File: config.mk
export PLATFORM = ihp-sg13g2
export DESIGN_NAME = mc_main_ctrl_flat
export DESIGN_NICKNAME = d
export VERILOG_FILES = /design/src/rtl/mc_main_ctrl_pkg.sv /design/src/rtl/mc_main_ctrl_if.sv /design/src/rtl/mc_main_ctrl.sv /design/src/flat_wrapper.sv
export SDC_FILE = /design/constraint.sdc
export NUM_CORES = 1
export LEC_CHECK = 0
export ABC_AREA = 1
export BUFFER_PORTS_ARGS = -buffer_cell sg13g2_buf_4
export CORE_AREA = 25 25 88 91
export DETAILED_ROUTE_END_ITERATION = 6
export DIE_AREA = 0 0 113 116
export MAX_ROUTING_LAYER = Metal4
export SETUP_SLACK_MARGIN = 0.2
export SYNTH_ARGS = -nofsm -noshare
export SYNTH_HDL_FRONTEND = slang
export SYNTH_SLANG_ARGS = --single-unit
File: constraint.sdc
create_clock -name clk -period 1.5 [get_ports clk]
set_clock_uncertainty 0.15 [all_clocks]
set_input_delay 0.15 -clock clk [delete_from_list [all_inputs] [get_ports clk]]
set_output_delay 0.15 -clock clk [all_outputs]
set_load 0.02 [all_outputs]
File: src/rtl/mc_main_ctrl_pkg.sv
// mc_pkg: shared state, opcode and datapath-select encodings for the multicycle MIPS controller
package mc_pkg;
  localparam int OPW = 6;
  localparam int STW = 4;
  typedef enum logic [STW-1:0] {
    FETCH   = 4'd0,
    DECODE  = 4'd1,
    MEMADR  = 4'd2,
    MEMRD   = 4'd3,
    MEMWB   = 4'd4,
    MEMWR   = 4'd5,
    EXECUTE = 4'd6,
    ALUWB   = 4'd7,
    BRANCH  = 4'd8,
    ADDIEX  = 4'd9,
    ADDIWB  = 4'd10,
    JUMP    = 4'd11
  } state_t;
  localparam logic [OPW-1:0] OP_RTYPE = 6'b000000;
  localparam logic [OPW-1:0] OP_LW    = 6'b100011;
  localparam logic [OPW-1:0] OP_SW    = 6'b101011;
  localparam logic [OPW-1:0] OP_BEQ   = 6'b000100;
  localparam logic [OPW-1:0] OP_ADDI  = 6'b001000;
  localparam logic [OPW-1:0] OP_J     = 6'b000010;
  localparam logic [1:0] SRCB_B     = 2'b00;
  localparam logic [1:0] SRCB_4     = 2'b01;
  localparam logic [1:0] SRCB_IMM   = 2'b10;
  localparam logic [1:0] SRCB_IMM4  = 2'b11;
  localparam logic [1:0] PC_ALU     = 2'b00;
  localparam logic [1:0] PC_ALUOUT  = 2'b01;
  localparam logic [1:0] PC_JUMP    = 2'b10;
  localparam logic [1:0] ALU_ADD    = 2'b00;
  localparam logic [1:0] ALU_SUB    = 2'b01;
  localparam logic [1:0] ALU_FUNCT  = 2'b10;
endpackage

File: src/rtl/mc_main_ctrl_if.sv
// mc_main_ctrl_if: controller <-> datapath bundle (status in, selects/enables out)
interface mc_main_ctrl_if;
  import mc_pkg::*;
  logic [OPW-1:0] opcode;
  logic           zero;
  logic           mem_ready;
  logic           iord;
  logic           alusrca;
  logic [1:0]     alusrcb;
  logic           memtoreg;
  logic           regdst;
  logic [1:0]     pcsrc;
  logic [1:0]     alu_op;
  logic           irwrite;
  logic           regwrite;
  logic           memwrite;
  logic           pcen;
  logic [STW-1:0] state_o;
  modport master (
    input  opcode, zero, mem_ready,
    output iord, alusrca, alusrcb, memtoreg, regdst, pcsrc, alu_op,
           irwrite, regwrite, memwrite, pcen, state_o
  );
  modport slave (
    output opcode, zero, mem_ready,
    input  iord, alusrca, alusrcb, memtoreg, regdst, pcsrc, alu_op,
           irwrite, regwrite, memwrite, pcen, state_o
  );
endinterface

File: src/rtl/mc_main_ctrl.sv
// mc_main_ctrl: Moore main control FSM for the multicycle MIPS datapath
module mc_main_ctrl
  import mc_pkg::*;
(
  input  logic          clk,
  input  logic          rst_n,
  mc_main_ctrl_if.master bus
);
  state_t state_q, state_d;
  logic irwrite_r, regwrite_r, memwrite_r, pcwrite, branch;
  // state register, async return to FETCH abandons any in-flight instruction
  always_ff @(posedge clk or negedge rst_n)
    if (!rst_n) state_q <= FETCH;
    else        state_q <= state_d;
  // next-state: memory states stall on mem_ready, DECODE/MEMADR dispatch on opcode
  always_comb begin
    state_d = FETCH;
    case (state_q)
      FETCH:   state_d = bus.mem_ready ? DECODE : FETCH;
      DECODE:  state_d = (bus.opcode == OP_LW || bus.opcode == OP_SW) ? MEMADR :
                         bus.opcode == OP_RTYPE ? EXECUTE :
                         bus.opcode == OP_BEQ   ? BRANCH  :
                         bus.opcode == OP_ADDI  ? ADDIEX  :
                         bus.opcode == OP_J     ? JUMP    : FETCH;
      MEMADR:  state_d = bus.opcode == OP_SW ? MEMWR : MEMRD;
      MEMRD:   state_d = bus.mem_ready ? MEMWB : MEMRD;
      MEMWR:   state_d = bus.mem_ready ? FETCH : MEMWR;
      EXECUTE: state_d = ALUWB;
      ADDIEX:  state_d = ADDIWB;
      default: state_d = FETCH;
    endcase
  end
  // output decode: everything not set in a state stays 0
  always_comb begin
    bus.iord    = 1'b0;
    bus.alusrca = 1'b0;
    bus.alusrcb = SRCB_B;
    bus.memtoreg = 1'b0;
    bus.regdst  = 1'b0;
    bus.pcsrc   = PC_ALU;
    bus.alu_op  = ALU_ADD;
    irwrite_r   = 1'b0;
    regwrite_r  = 1'b0;
    memwrite_r  = 1'b0;
    pcwrite     = 1'b0;
    branch      = 1'b0;
    case (state_q)
      FETCH:   begin bus.alusrcb = SRCB_4; irwrite_r = bus.mem_ready; pcwrite = bus.mem_ready; end
      DECODE:  bus.alusrcb = SRCB_IMM4;
      MEMADR:  begin bus.alusrca = 1'b1; bus.alusrcb = SRCB_IMM; end
      MEMRD:   bus.iord = 1'b1;
      MEMWB:   begin bus.memtoreg = 1'b1; regwrite_r = 1'b1; end
      MEMWR:   begin bus.iord = 1'b1; memwrite_r = 1'b1; end
      EXECUTE: begin bus.alusrca = 1'b1; bus.alu_op = ALU_FUNCT; end
      ALUWB:   begin bus.regdst = 1'b1; regwrite_r = 1'b1; end
      BRANCH:  begin bus.alusrca = 1'b1; bus.alu_op = ALU_SUB; bus.pcsrc = PC_ALUOUT; branch = 1'b1; end
      ADDIEX:  begin bus.alusrca = 1'b1; bus.alusrcb = SRCB_IMM; end
      ADDIWB:  regwrite_r = 1'b1;
      JUMP:    begin bus.pcsrc = PC_JUMP; pcwrite = 1'b1; end
      default: ;
    endcase
  end
  // enables are held off while reset is asserted so no write leaks through
  assign bus.irwrite  = irwrite_r & rst_n;
  assign bus.regwrite = regwrite_r & rst_n;
  assign bus.memwrite = memwrite_r & rst_n;
  assign bus.pcen     = (pcwrite | (branch & bus.zero)) & rst_n;
  assign bus.state_o  = state_q;
endmodule

File: src/flat_wrapper.sv
// flat-port wrapper written by rule: the top's interface ports become plain ports
module mc_main_ctrl_flat import mc_pkg::*;
  (clk, rst_n, bus_opcode, bus_zero, bus_mem_ready, bus_iord, bus_alusrca, bus_alusrcb, bus_memtoreg, bus_regdst, bus_pcsrc, bus_alu_op, bus_irwrite, bus_regwrite, bus_memwrite, bus_pcen, bus_state_o);
  mc_main_ctrl_if bus_i ();
  input  logic clk;
  input  logic rst_n;
  input wire logic [$bits(bus_i.opcode)-1:0] bus_opcode;
  input wire logic [$bits(bus_i.zero)-1:0] bus_zero;
  input wire logic [$bits(bus_i.mem_ready)-1:0] bus_mem_ready;
  output wire logic [$bits(bus_i.iord)-1:0] bus_iord;
  output wire logic [$bits(bus_i.alusrca)-1:0] bus_alusrca;
  output wire logic [$bits(bus_i.alusrcb)-1:0] bus_alusrcb;
  output wire logic [$bits(bus_i.memtoreg)-1:0] bus_memtoreg;
  output wire logic [$bits(bus_i.regdst)-1:0] bus_regdst;
  output wire logic [$bits(bus_i.pcsrc)-1:0] bus_pcsrc;
  output wire logic [$bits(bus_i.alu_op)-1:0] bus_alu_op;
  output wire logic [$bits(bus_i.irwrite)-1:0] bus_irwrite;
  output wire logic [$bits(bus_i.regwrite)-1:0] bus_regwrite;
  output wire logic [$bits(bus_i.memwrite)-1:0] bus_memwrite;
  output wire logic [$bits(bus_i.pcen)-1:0] bus_pcen;
  output wire logic [$bits(bus_i.state_o)-1:0] bus_state_o;
  assign bus_i.opcode = bus_opcode;
  assign bus_i.zero = bus_zero;
  assign bus_i.mem_ready = bus_mem_ready;
  assign bus_iord = bus_i.iord;
  assign bus_alusrca = bus_i.alusrca;
  assign bus_alusrcb = bus_i.alusrcb;
  assign bus_memtoreg = bus_i.memtoreg;
  assign bus_regdst = bus_i.regdst;
  assign bus_pcsrc = bus_i.pcsrc;
  assign bus_alu_op = bus_i.alu_op;
  assign bus_irwrite = bus_i.irwrite;
  assign bus_regwrite = bus_i.regwrite;
  assign bus_memwrite = bus_i.memwrite;
  assign bus_pcen = bus_i.pcen;
  assign bus_state_o = bus_i.state_o;
  mc_main_ctrl u_core (.clk(clk), .rst_n(rst_n), .bus(bus_i));
endmodule
==> out/metrics.cfg, run 1 <==
[setup_path]
critPathKind = reg2out
required_ns = 1.20
cp.arrival_ns = 0.93
cp_max_fo = 6
endpoint_kind = output pin
cp-start-kind = register

[placement]
dp.cells = 117
dp_hpwl_um = 2200
dpl_worst_slack_ns = 0.351
numPortBuffers = 27
gp_congestion = 0.629

[final_layout]
drive_gt1_frac = 0.355
n_antenna_cell = 0
fin_nets = 133
largest_reg_flops = 4
final_cell_count_no_fill = 121
syn2layout_area_growth_pct = 51.5

[drt]
dr_total_vias = 585
drt_iter0_markers = 38
via_per_inst = 4.83
drc = 0
metal3_length_um = 1030
drtPass1Iterations = 4
wl_metal4_um = 6
avgRoutedWirePerCell_um = 21.1
totalWireLength_um = 2550
wl_metal2_um = 1520
ant_nets = 0

[flow_run]
max_cap_viol_count = 0

[cts]
cts.sinks = 4
cts.htree.levels = 1
cts_buffers = 3
clk_latency_ns = 0.14
clockBufferDepth = 2
ctsHoldBuffers = 0
cts_root_buf = buf_2
clk_pin_slew_worst_paths_ns = 0.03
tritoncts = built

[logic_synthesis]
avgSynthCellArea_um2 = 9.49
syn_inst = 91
synth_simple_gate_area_frac = 0.630
synthXorXnorAreaFrac = 0
synth_most_common_cell = nand2_1
muxShareOfSynthArea = 0
yosysUniqueCellTypes = 15
synth_commonest_cells = nand2_1 (26), nor2_1 (19), inv_1 (12)
ys.warnings.count = 1
syn_nets = 101
synth_top_cell_by_area = dfrbpq_1
synth_comb_area_leader = simple AND/OR/NAND/NOR gates
synth_area_um2 = 864
netlist_top_cells_area = dfrbpq_1 (23%), nand2_1 (22%), nor2_1 (16%)
seq_area_frac_synth = 0.227
synth_top_area_share = 0.227
synth_compound_area_frac = 0.0420
synthFlopType = dfrbpq_1
ys_ff_latch = 4

[floorplan]
fp.dieH_um = 116
ios = 28
tap_cells = 0
die_w_um = 113
initial_core_util = 0.215
rows = 17
coreArea_mm2 = 0.00401
dieArea_mm2 = 0.0131

[grt]
gr-usage-metal2 = 0.0703
metal3_usage = 0.0386
overflow = 0
grt_pass1_vias = 564
use_metal4 = 0
track_usage = 0.0365
grt_first_pass_wirelength_um = 3590
grt-busiest-layer = Metal2
antenna_found_initial = 0
grt_max_degree = 8

[sta]
tightestPinTransition_ns = 0.165
drv_fanout = 0
setup_slack_ns = 0.267
finalMaxSlewViolations = 0
finalCriticalPeriod_ns = 1.23
finalSetupViolCount = 0
final-hold-violation-count = 0
rsz0062_at_grt = false
slew_headroom = 0.934
holdWs_ns = 0.0513
max_clock_freq_ghz = 0.811
min_period_over_period = 0.822
fin_setup_tns_ns = 0

[power_and_ir_drop]
ir_worst_vdd_mv = 3.46
p_per_area_mw_per_mm2 = 508
p_leak_nw = 175

[hold_path]
hold_class = in2async

[run_status]
status = finished, final reports clean

per-stage QoR:
| step | util | area (um^2) | total power [mW] |
|---|---|---|---|
| 4_1_cts | 0.319 | 1280 | 0.653 |
| 3_5_place_dp | 0.311 | 1250 | 0.585 |
| 5_1_grt | 0.326 | 1310 | 0.712 |
| 3_3_place_gp | 0.311 | 1250 | 0.582 |
| 2_1_floorplan | - | 864 | 0.409 |
| 6_report | 0.326 | 1310 | 0.665 |
cells in the final DEF, fill, tap and decap left out, types with 3 or more instances in the layout:
master	instances
a21oi_1	3
buf_2	3
buf_4	27
inv_1	12
nand2_1	24
nand2_2	3
nand2b_1	3
nand3_1	4
nor2_1	17
nor2_2	5
nor2b_1	6
nor3_1	4
final cells by class:
cell class / count / area [um^2]
Timing Repair Buffer: 28 / 399
Multi-Input combinational cell: 72 / 602
Sequential cell: 4 / 200
Clock buffer: 3 / 27.2
Fill cell: 290 / 2700
Inverter: 14 / 79.8
timing repair:
item                       4_1_cts  5_1_grt
setup endpoints to repair        1        2
pin swaps                        0        2
setup buffers                    0        1
gates resized for setup          1        6
path summary, 6_finish.rpt:
kind	endpoint	slack, ns	startpoint	cells past startpoint
max reg2reg	u_core.bus.state_o[1]	0.47	u_core.bus.state_o[1]	8
max	bus_pcen	0.27	u_core.bus.state_o[1]	5
max in group asynchronous	u_core.bus.state_o[0]	1.13	rst_n	1
min reg2reg	u_core.bus.state_o[1]	0.33	u_core.bus.state_o[3]	5
min	u_core.bus.state_o[2]	0.05	rst_n	1
min in group clk	u_core.bus.state_o[3]	0.13	bus_opcode[2]	5
report_power, final:
group	total, mW	internal, mW	switching (mW)
Clock	0.0669	0.0390	0.0277
Sequential	0.220	0.186	0.0335
Combinational	0.378	0.172	0.206
Total	0.665	0.397	0.267
kinds of logic (layout without fill, tap and decap cells):
group / after synthesis / count (layout)
simple gates: 68 / 68
buf+inv: 15 / 45
compound gates: 4 / 4
flops: 4 / 4
worst max-delay path, cell delays in order (launching register included):
cell and delay [ns]:
dfrbpq_1 0.23, nor2_2 0.12, nand3_1 0.15, nor2b_1 0.10, a21oi_1 0.07, buf_4 0.12
metal layers:
metal / part of all wire / up-vias
Metal4: 0.0024 / 0
Metal5: 0 / -
Metal3: 0.40 / 2
Metal1: - / 337
Metal2: 0.59 / 246
Power figures use the tool's default switching activity.
==> inputs of run 2 (changes only) <==
clock period = 1.1 ns   (was 1.5 ns; I/O delays follow)
==> run 2 against run 1 <==
Compared with the run above: the flow now finishes with violations (setup timing); sequential share of layout area decreased by 3.7 points; non-clock buffer count increased by 30; via count increased by 26%; design area increased by 34%; highest routed layer unchanged; sequential cell count unchanged; setup slack got worse by 0.30 ns; global-route usage increased by 0.56 points; sequential power increased by 36%; combinational power increased by 100%; largest power group unchanged; register-to-register slack got worse by 0.45 ns; count of clock-buffer cells in the layout unchanged.
==> out/metrics.cfg, run 2 (same netlist as run 1, synthesis figures left out) <==
[drt]
avgRoutedWirePerCell_um = 20.3
wl_metal2_um = 1970
totalWireLength_um = 3070
drtPass1Iterations = 4
metal3_length_um = 1010
dr_total_vias = 735
via_per_inst = 4.87
ant_nets = 0
wl_metal4_um = 90
drc = 0
drt_iter0_markers = 88

[final_layout]
final_common_cell = buf_1
syn2layout_area_growth_pct = 103
fin_nets = 163
largest_reg_flops = 4
n_antenna_cell = 0
drive_gt1_frac = 0.530
final_util = 0.438
final_cell_mix = buf_1 (22), nand2_1 (17), buf_4 (16)
final_cell_count_no_fill = 151
stdcell_area_mm2 = 0.00175

[sta]
finalSetupViolCount = 4
finalCriticalPeriod_ns = 1.13
rsz0062_at_grt = true
setup_slack_ns = -0.0337
final-hold-violation-count = 0
slew_headroom = 0.940
holdWs_ns = 0.0149
tightestPinTransition_ns = 0.151
max_clock_freq_ghz = 0.882
fin_setup_tns_ns = -0.0760
finalMaxSlewViolations = 0
min_period_over_period = 1.03
drv_fanout = 0

[floorplan]
die_w_um = 113
rows = 17
coreArea_mm2 = 0.00401
fp.dieH_um = 116
ios = 28
dieArea_mm2 = 0.0131
tap_cells = 0
initial_core_util = 0.215

[flow_run]
max_cap_viol_count = 0

[grt]
track_usage = 0.0421
grt_first_pass_wirelength_um = 4490
grt_max_degree = 7
overflow = 0
antenna_found_initial = 0
grt_pass1_vias = 681

[power_and_ir_drop]
combPwrFrac = 0.664
p_leak_nw = 158
ir_worst_vdd_mv = 4.31
seqPwrFrac = 0.261
p_clk_frac = 0.075
p_per_area_mw_per_mm2 = 654
p_switching_uw = 448
finalPower_mw = 1.15
switching_share = 0.391
p_int_uw = 698

[setup_path]
rrSetupSlack_ns = 0.02
cp-start-kind = register
r2r-start = u_core.bus.state_o[2]
r2r-end = u_core.bus.state_o[1]
cp.arrival_ns = 0.87
path_buf_inv = 3
crit_path_start = u_core.bus.state_o[1]
critPathSlowestCell = dfrbpq_2
crit_cells = 7
r2r_cells = 7
endpoint_kind = output pin
required_ns = 0.84
worst_path_most_repeated_cell = nand2_2
cp_top_family = buffers and inverters
critPathKind = reg2out
cp_slowest_stage_delay_ns = 0.21
path_cells = nor2_2, buf_1, nand2_2, inv_4, nand2_2, a21oi_2, buf_8
cp_max_fo = 6

[cts]
cts_buffers = 3
ctsHoldBuffers = 0
clk_latency_ns = 0.13
cts.sinks = 4
cts.htree.levels = 1
tritoncts = built
clk_pin_slew_worst_paths_ns = 0.03
cts_root_buf = buf_2
clockBufferDepth = 2

[run_status]
failed_checks = setup timing
status = finished, violations left

[placement]
dp_hpwl_um = 2280
place_area_mm2 = 0.00132
numPortBuffers = 27
dp.cells = 118
dpl_worst_slack_ns = 0.0928
gp_congestion = 0.627

[hold_path]
hold_class = in2async

## run 2: changes by cell type in the layout (fill, tap and decap cells not counted), sizes merged
cell | previous run | this run
buf | 31 | 61
## run 2: final cells by class
cell class / count / area [um^2]
Fill cell: 252 / 2260
Timing Repair Buffer: 58 / 733
Multi-Input combinational cell: 72 / 693
Sequential cell: 4 / 203
Inverter: 14 / 98.0
Clock buffer: 3 / 27.2
## run 2: timing repair
item	CTS	global route
endpoints found under the setup margin	18	19
pin swaps	13	12
hold endpoints to repair	0	0
gates resized for setup	22	18
setup buffers	23	7
## run 2: power by group through the flow
stage	logic, mW	clock network, mW	registers, mW
after floorplan	0.271	0	0.320
after global placement	0.531	0	0.305
after global routing	0.822	0.0979	0.303
after CTS	0.667	0.0870	0.300
after detailed placement	0.536	0	0.307
final	0.761	0.0865	0.299
## run 2: layer usage
| metal | global-route usage | part of all wire |
|---|---|---|
| Metal5 | - | 0 |
| Metal4 | 0 | 0.029 |
| Metal3 | 0.0358 | 0.33 |
| Metal2 | 0.0921 | 0.64 |
## run 2: how the worst max path moves through the flow
stage,end
CTS,bus_pcen
floorplan,bus_pcen
global route,bus_pcen
finish,bus_pcen
detailed placement,bus_pcen
global placement,bus_pcen
==> inputs of run 3 (changes only) <==
ABC_AREA = unset   (was 1)
CELL_PAD_IN_SITES_DETAIL_PLACEMENT = 0   (was unset)
CELL_PAD_IN_SITES_GLOBAL_PLACEMENT = 1   (was unset)
PLACE_DENSITY = 0.72   (was unset)
==> run 3 against run 2 <==
Compared with the run above: critical path type unchanged; largest power group unchanged; the run still ends with setup timing unresolved; register-to-register slack worse by 0.06 ns; non-clock buffer count is 7 higher; combinational power is 45% higher; final cell count fell by 8.6%; core utilization increased by 5.7 points; total power increased by 28%; synthesized area is 6.1% higher; highest routed layer unchanged; first-iteration DRC count down 68%; setup slack got worse by 0.0055 ns.
==> out/metrics.cfg, run 3 <==
[final_layout]
drive_gt1_frac = 0.572
final_cell_mix = buf_1 (19), buf_8 (18), buf_4 (16)
fill_cells = 242
syn2layout_area_growth_pct = 116
fin_nets = 150
final_common_cell = buf_1
n_antenna_cell = 0
final_cell_count_no_fill = 138
largest_reg_flops = 4

[flow_run]
max_cap_viol_count = 0

[logic_synthesis]
synth_area_um2 = 916
synth_top_area_share = 0.214
seq_area_frac_synth = 0.214
synth_top_cell_by_area = dfrbpq_1
ys.warnings.count = 1
yosysUniqueCellTypes = 27
ys_ff_latch = 4
syn_nets = 85
netlist_top_cells_area = dfrbpq_1 (21%), nor2_1 (7.9%), o21ai_1 (7.9%)
synth_most_common_cell = nor2_1
synth_commonest_cells = nor2_1 (10), o21ai_1 (8), nor3_1 (7)
syn_inst = 75
avgSynthCellArea_um2 = 12.2
synthFlopType = dfrbpq_1

[power_and_ir_drop]
p_int_uw = 956
finalPower_mw = 1.47
ir_worst_vdd_mv = 7.69
p_per_area_mw_per_mm2 = 742
p_clk_frac = 0.061
p_switching_uw = 515
p_leak_nw = 150
seqPwrFrac = 0.194
combPwrFrac = 0.745
switching_share = 0.350

[cts]
clockBufferDepth = 2
cts.htree.levels = 1
cts.sinks = 4
cts_buffers = 3
clk_pin_slew_worst_paths_ns = 0.03
ctsHoldBuffers = 0
tritoncts = built
clk_latency_ns = 0.14
cts_root_buf = buf_2

[floorplan]
tap_cells = 0
dieArea_mm2 = 0.0131
ios = 28
die_w_um = 113
fp.dieH_um = 116
rows = 17
coreArea_mm2 = 0.00401
initial_core_util = 0.229

[placement]
dp.cells = 106
numPortBuffers = 27
gp_congestion = 0.619
dpl_worst_slack_ns = 0.0532
dp_hpwl_um = 2280

[grt]
track_usage = 0.0489
overflow = 0
grt_pass1_vias = 790
antenna_found_initial = 0
grt_first_pass_wirelength_um = 5100
grt_max_degree = 8

[sta]
fin_setup_tns_ns = -0.181
min_period_over_period = 1.04
setup_slack_ns = -0.0393
max_clock_freq_ghz = 0.878
rsz0062_at_grt = true
finalCriticalPeriod_ns = 1.14
tightestPinTransition_ns = 0.197
final-hold-violation-count = 0
drv_fanout = 0
holdWs_ns = 0.0297
finalSetupViolCount = 7
slew_headroom = 0.921
finalMaxSlewViolations = 0

[drt]
avgRoutedWirePerCell_um = 24.0
dr_total_vias = 731
drtPass1Iterations = 4
drc = 0
drt_iter0_markers = 28
totalWireLength_um = 3320
via_per_inst = 5.30
ant_nets = 0

[run_status]
status = finished, violations left
failed_checks = setup timing

[setup_path]
critPathKind = reg2out
cp_max_fo = 5
cp.arrival_ns = 0.88
cp-start-kind = register
endpoint_kind = output pin
required_ns = 0.84
rrSetupSlack_ns = -0.04

[hold_path]
hold_class = in2async

[run 3: changes by cell type in the layout (fill, tap and decap cells not counted), sizes merged, moves of 4 or more]
cell    before  now
buf         61   68
inv         14    3
nand2       27    2
nand2b       3    8
nor2        22   10
nor2b        6    2
o21ai        1    8
[run 3: layer usage]
layer,routed length (um),GRT usage,vias up
Metal5,0,-,-
Metal4,59,0,0
Metal3,1310,0.0504,16
Metal2,1940,0.0960,322
Metal1,-,-,393
[run 3: metrics by stage]
step / cell area (um^2) / util
after detailed placement: 1350 / 0.337
after global routing: 1980 / 0.495
after CTS: 1900 / 0.475
final: 1980 / 0.495
after floorplan: 976 / -
after global placement: 1350 / 0.337
[run 3: critical path, stage by stage (launching register included)]
cell	delay, ns
dfrbpq_2	0.21
buf_2	0.09
and2_1	0.10
a21oi_1	0.04
nand2b_1	0.11
a21oi_2	0.10
buf_8	0.10
[run 3: cell families after synthesis]
kind of cell,Yosys count,share of synthesized area
xor gates and xnor gates,3,0.0475
and+or+nand+nor,43,0.454
DFF,4,0.214
AOI/OAI and AO/OA,17,0.182
buffers and inverters,8,0.103
[run 3: final timing paths]
check | start | end | cells past startpoint
setup / recovery | u_core.bus.state_o[1] | bus_pcen | 6
hold / removal | rst_n | u_core.bus.state_o[1] | 1
setup reg to reg | u_core.bus.state_o[0] | u_core.bus.state_o[1] | 8
hold reg to reg | u_core.bus.state_o[3] | u_core.bus.state_o[2] | 2
max in group asynchronous | rst_n | u_core.bus.state_o[0] | 1
min in group clk | bus_opcode[4] | u_core.bus.state_o[3] | 4
[run 3: cell type report]
type / instances / area [um^2] / area share
sequential: 4 / 203 / 0.102
clock buffer: 3 / 27.2 / 0.0137
timing repair buffer: 65 / 1010 / 0.511
multi-input combinational: 63 / 722 / 0.364
inverter: 3 / 18.1 / 0.00915
[run 3: power groups by stage]
| stage | sequential (mW) | combinational (mW) | clock, mW |
|---|---|---|---|
| floorplan | 0.307 | 0.400 | 0 |
| global placement | 0.295 | 0.628 | 0 |
| detailed placement | 0.299 | 0.626 | 0 |
| CTS | 0.281 | 1.02 | 0.0898 |
| global route | 0.288 | 1.18 | 0.0962 |
| finish | 0.286 | 1.10 | 0.0895 |
[run 3: timing repair]
item,4_1_cts,5_1_grt
pin swaps,16,11
hold endpoints to repair,0,0
gates cloned,0,0
endpoints found under the setup margin,20,20
setup buffers,24,5
resized for setup,47,8
